<file path="src/rtl/eth_tx_arbiter.sv">
// rtl/eth_tx_arbiter.sv - frame-granular round-robin arbiter in front of the Ethernet TX FIFO
//
// Shares the TX FIFO write port between NUM_SRC AXI-Stream frame sources.
// The grant is held for a whole frame, the output beat is registered, and a
// frame longer than MAX_FRAME_WORDS is cut short: its last forwarded word
// carries tlast and the remainder is accepted and discarded.
//
// Ports:
//   aclk, areset        TX FIFO write clock; synchronous active-high reset
//   s_axis_tdata        NUM_SRC*32 source data, source i at [32*i+31:32*i]
//   s_axis_tvalid/tlast per-source valid / end of frame
//   s_axis_tready       per-source ready (only the granted source can be ready)
//   m_axis_tdata/tvalid/tlast  registered beat towards the TX FIFO
//   m_axis_tready       TX FIFO ready
//   grant               one-hot current owner, 0 while idle
//   frame_trunc         one-cycle pulse after a frame has been truncated

module eth_tx_arbiter #(
    parameter int NUM_SRC         = 2,
    parameter int MAX_FRAME_WORDS = 256
) (
    input  logic                 aclk,
    input  logic                 areset,
    input  logic [NUM_SRC*32-1:0] s_axis_tdata,
    input  logic [NUM_SRC-1:0]   s_axis_tvalid,
    input  logic [NUM_SRC-1:0]   s_axis_tlast,
    output logic [NUM_SRC-1:0]   s_axis_tready,
    output logic [31:0]          m_axis_tdata,
    output logic                 m_axis_tvalid,
    output logic                 m_axis_tlast,
    input  logic                 m_axis_tready,
    output logic [NUM_SRC-1:0]   grant,
    output logic                 frame_trunc
);

    localparam int PTR_W = (NUM_SRC > 1) ? $clog2(NUM_SRC) : 1;
    localparam int CNT_W = $clog2(MAX_FRAME_WORDS) + 1;

    typedef enum logic [1:0] {
        IDLE  = 2'd0,
        BURST = 2'd1,
        DROP  = 2'd2
    } state_t;

    state_t             state;
    state_t             state_nxt;
    logic [NUM_SRC-1:0] grant_r;
    logic [PTR_W-1:0]   rr_ptr;
    logic [CNT_W-1:0]   word_cnt;
    logic [31:0]        m_data_r;
    logic               m_valid_r;
    logic               m_last_r;
    logic               trunc_r;

    logic               win_found;
    logic [PTR_W-1:0]   win_idx;
    logic [31:0]        sel_tdata;
    logic               sel_tvalid;
    logic               sel_tlast;
    logic               rdy;
    logic               accept;
    logic               fwd;
    logic               at_limit;

    // Round-robin search: offset i from rr_ptr is tried in order, so the
    // source just after the previous winner has the highest priority.
    always_comb begin
        win_found = 1'b0;
        win_idx   = '0;
        for (int i = 0; i < NUM_SRC; i++) begin
            for (int j = 0; j < NUM_SRC; j++) begin
                if (!win_found && (j == (int'(rr_ptr) + i) % NUM_SRC) && s_axis_tvalid[j]) begin
                    win_found = 1'b1;
                    win_idx   = PTR_W'(j);
                end
            end
        end
    end

    // Granted source mux, driven by the one-hot grant register.
    always_comb begin
        sel_tdata  = '0;
        sel_tvalid = 1'b0;
        sel_tlast  = 1'b0;
        for (int i = 0; i < NUM_SRC; i++) begin
            if (grant_r[i]) begin
                sel_tdata  = s_axis_tdata[i*32 +: 32];
                sel_tvalid = s_axis_tvalid[i];
                sel_tlast  = s_axis_tlast[i];
            end
        end
    end

    // The word being accepted now is the last one allowed in this frame.
    assign at_limit = (word_cnt == CNT_W'(MAX_FRAME_WORDS - 1));

    always_comb begin
        state_nxt = state;
        rdy       = 1'b0;
        case (state)
            IDLE: begin
                if (win_found) begin
                    state_nxt = BURST;
                end
            end
            BURST: begin
                // Single output register: a new beat fits when it is empty
                // or being drained this cycle.
                rdy = !m_valid_r || m_axis_tready;
                if (rdy && sel_tvalid) begin
                    if (sel_tlast) begin
                        state_nxt = IDLE;
                    end else if (at_limit) begin
                        state_nxt = DROP;
                    end
                end
            end
            DROP: begin
                rdy = 1'b1;
                if (sel_tvalid && sel_tlast) begin
                    state_nxt = IDLE;
                end
            end
            default: state_nxt = IDLE;
        endcase
    end

    assign accept        = rdy && sel_tvalid;
    assign fwd           = accept && (state == BURST);
    assign s_axis_tready = grant_r & {NUM_SRC{rdy}};

    always_ff @(posedge aclk) begin
        if (areset) begin
            state <= IDLE;
        end else begin
            state <= state_nxt;
        end
    end

    always_ff @(posedge aclk) begin
        if (areset) begin
            grant_r   <= '0;
            rr_ptr    <= '0;
            word_cnt  <= '0;
            m_data_r  <= '0;
            m_valid_r <= 1'b0;
            m_last_r  <= 1'b0;
            trunc_r   <= 1'b0;
        end else begin
            trunc_r <= 1'b0;

            if (state == IDLE && win_found) begin
                grant_r <= NUM_SRC'(1) << win_idx;
                rr_ptr  <= PTR_W'((int'(win_idx) + 1) % NUM_SRC);
            end

            if (fwd) begin
                m_data_r  <= sel_tdata;
                m_last_r  <= sel_tlast || at_limit;
                m_valid_r <= 1'b1;
                word_cnt  <= word_cnt + 1'b1;
                trunc_r   <= at_limit && !sel_tlast;
            end else if (m_axis_tready) begin
                m_valid_r <= 1'b0;
            end

            // End of frame, whether forwarded or being dropped.
            if (accept && sel_tlast) begin
                grant_r  <= '0;
                word_cnt <= '0;
            end
        end
    end

    assign m_axis_tdata  = m_data_r;
    assign m_axis_tvalid = m_valid_r;
    assign m_axis_tlast  = m_last_r;
    assign grant         = grant_r;
    assign frame_trunc   = trunc_r;

endmodule
</file>
<file path="config.mk">
export PLATFORM = ihp-sg13g2
export DESIGN_NAME = eth_tx_arbiter
export DESIGN_NICKNAME = d
export VERILOG_FILES = /design/src/rtl/eth_tx_arbiter.sv
export SDC_FILE = /design/constraint.sdc
export NUM_CORES = 1
export LEC_CHECK = 0
export BUFFER_PORTS_ARGS = -buffer_cell sg13g2_buf_2
export CAP_MARGIN = 0
export CORE_MARGIN = 22
export CORE_UTILIZATION = 53
export DETAILED_ROUTE_END_ITERATION = 12
export PLACE_DENSITY = 0.94
export SLEW_MARGIN = 40
export SYNTH_ARGS = -nofsm -noshare
export SYNTH_HDL_FRONTEND = slang
export SYNTH_SLANG_ARGS = --single-unit
</file>
<file path="constraint.sdc">
create_clock -name aclk -period 1.8 [get_ports aclk]
set_clock_uncertainty 0.1 [all_clocks]
set_input_delay 0.36 -clock aclk [delete_from_list [all_inputs] [get_ports aclk]]
set_output_delay 0.36 -clock aclk [all_outputs]
set_load 0.005 [all_outputs]
</file>
==> metrics.md <==
| Metric | Value |
|---|---|
| Num CTS Buffers | 9 |
| Area share of the largest cell type after synthesis | 53.8% |
| Critical-path maximum fanout | 7 |
| Yosys top cell by area | dfrbpq_1 |
| Worst path arrival time | 1110 ps |
| Unique masters post-synth | 27 |
| Die Height | 136 µm |
| Max IR drop VDD | 13.3 mV |
| Xor and xnor area share after synthesis | 0.325% |
| Startpoint Class | flop |
| Clock transition at path regs | 50 ps |
| Worst-Margin Slew | 283 ps |
| Final setup vio count | 0 |
| Port bufs | 109 |
| Routed wire length | 12000 µm |
| WL Metal2 | 6270 µm |
| Post-Syn Instances | 258 |
| Register bit total from synthesis | 49 |
| DRT Pass-1 Iters | 4 |
| Num ports | 110 |
| Core Region | 8270 µm² |
| Global placer's final weighted congestion | 0.586 |
| Post-synthesis mux area share | 0.813% |
| Setup TNS Final | 0 ps |
| Metal4 wire len | 679 µm |
| Wire length of the first global-routing pass | 18100 µm |
| Number of filler cells placed in the layout | 389 |
| Maxcap violations | 0 |
| Max Fclk | 0.637 GHz |
| Yosys warns | 1 |
| Final Util | 73.3% |
| Initial Util | 53.9% |
| Row cnt | 24 |
| All-Layer GR Usage | 9.14% |
| Power per cell area | 396 nW/µm² |
| # H-tree levels | 3 |
| Clock Tree Root | buf_4 |
| Area growth, synth to finish | 35.9% |
| Wire per inst | 27.1 µm |
| Critical Path RT | 1340 ps |
| Post-CTS sizing | 0 |
| Final worst-path cycle share | 87.3% |
| Congestion Overflow GR | 0 |
| Mapped Area | 4460 µm² |
| CTS tree | built |
| DR WL Metal3 | 5020 µm |
| Slew HR | 88.7% |
| Via Count | 2625 |
| Die area | 18400 µm² |
| Path type of the worst min-delay path | primary input to flop |
| RSZ-0062 raised after global routing | no |
| Clock latency on the worst-skew pair | 230 ps |
| Total power | 2400 µW |
| Simple-gate share of the synthesized area | 23.9% |
| Postcts setup bufs | 0 |
| Fin crit period | 1570 ps |
| Avg Cell Area, Syn | 17.3 µm² |
| Synth top area cells | dfrbpq_1 (54%), a221oi_1 (11%), nor3_1 (6.9%) |
| Initial antenna violation count | 0 |
| Post-CTS Hold Buffers | 0 |
| Final net count | 507 |
| Final Hold Fails | 0 |
| First DRT Iteration DRCs | 185 |
| Slew Limit Fails | 0 |
| Antenna Cells | 0 |
| DR vias/cell | 5.95 |
| Main combinational cell family by area after synthesis | simple AND/OR/NAND/NOR gates |
| Status | completed |
| Post-DP HPWL | 10000 µm |
| Largest net degree at the start of global routing | 9 |
| Vias in the first global route | 2572 |
| LEAKAGE | 0.171 µW |
| CTS sink cnt | 49 |
| Crit end category | output port |
| Pins over their fanout limit | 0 |
| Critical path class | flop to output port |
| DRC Markers | 0 |
| Tap cells | 0 |
| Die Width | 136 µm |
| Post-synthesis compound-gate area fraction | 16.5% |
| Clock buffer depth | 2 |
| Layout cell share with drive strength beyond 1 | 28.1% |
| Antenna Nets Post-Route | 0 |
| Seq/Total Area, Yosys | 53.8% |
[flip-flops by register name (all words and copies together) (netlist names)]
register and count:
m_axis_tdata 32, word_cnt 9, grant 2, state 2, frame_trunc 1, m_axis_tlast 1
m_axis_tvalid 1, rr_ptr 1
[layout make-up]
type | count | area (µm²) | area share (%)
clock inverters | 7 | 38.1 | 0.628
clock buffers | 9 | 131 | 2.15
multi-input cells | 180 | 1850 | 30.5
repair buffers | 141 | 1260 | 20.7
inverters | 6 | 32.7 | 0.538
tie cells | 49 | 356 | 5.86
flip-flops and latches | 49 | 2400 | 39.6
[metrics by stage]
stage | hold slack [ps] | setup slack, ps | std cells | cell area (µm²)
6_report | 212 | 229 | 441 | 6070
5_1_grt | 197 | 153 | 441 | 6070
4_1_cts | 201 | 221 | 441 | 6070
3_5_place_dp | 203 | 207 | 425 | 5900
3_3_place_gp | 200 | 321 | 425 | 5900
2_1_floorplan | 191 | 567 | 306 | 4810
[layer usage]
| metal | vias to the layer above | GRT usage, % | part of all wire, % |
|---|---|---|---|
| Metal1 | 1311 | - | - |
| Metal2 | 1206 | 25.7 | 52 |
| Metal3 | 108 | 12.4 | 42 |
| Metal4 | 0 | 0.344 | 5.7 |
| Metal5 | - | 0 | 0 |
[report_power, final]
group | switching [µW] | internal [µW]
Combinational | 192 | 160
Sequential | 34.3 | 1570
Clock | 246 | 196
[cell usage after synthesis]
master,count
nand2_1,7
and2_1,3
tiehi,1
o21ai_1,11
or3_1,5
a221oi_1,33
nor4_1,1
buf_1,17
a21o_1,3
nor2b_1,6
and4_1,2
inv_1,6
nor3_1,34
nand3b_1,3
xnor2_1,1
nand2b_1,4
nand4_1,7
mux2_1,2
nor2_1,37
a21oi_1,12
dfrbpq_1,49
or4_1,1
buf_2,5
nand3_1,3
and3_1,3
a22oi_1,1
nor4_2,1
[worst max-delay path: stages (launching register included)]
cell      delay (ps)
dfrbpq_1         240
nor2b_1          280
a21o_1           190
and2_1            90
buf_2             80
[cell families (layout without fill, tap and decap cells)]
logic type | Yosys count | in the layout
mux | 2 | 2
compound gates | 60 | 60
flops | 49 | 49
buf+inv | 28 | 163
xor+xnor | 1 | 1
other cells | 1 | 49
simple gates | 117 | 117
[cell usage in the layout, fill, tap and decap left out, types with 2 or more instances in the layout]
cell type	Yosys	routed
buf_2	5	111
dfrbpq_1	49	49
tiehi	1	49
nor2_1	37	37
nor3_1	34	34
a221oi_1	33	33
buf_1	17	27
inv_1	6	13
a21oi_1	12	12
o21ai_1	11	11
buf_4	0	11
nand2_1	7	7
nand4_1	7	7
nor2b_1	6	6
or3_1	5	5
nand2b_1	4	4
a21o_1	3	3
and2_1	3	3
nand3_1	3	3
and3_1	3	3
nand3b_1	3	3
mux2_1	2	2
and4_1	2	2
[worst paths after layout]
check / start / to / slack (ps) / depth (start not counted)
min: areset / m_axis_tdata[0]$_SDFFE_PP0P_ / 210 / 2
max: state[0]$_SDFFE_PP0P_ / s_axis_tready[0] / 230 / 4
max reg2reg: state[0]$_SDFFE_PP0P_ / m_axis_tdata[16]$_SDFFE_PP0P_ / 340 / 6
min reg2reg: m_axis_tdata[1]$_SDFFE_PP0P_ / m_axis_tdata[1]$_SDFFE_PP0P_ / 220 / 2
Power figures use the tool's default switching activity.
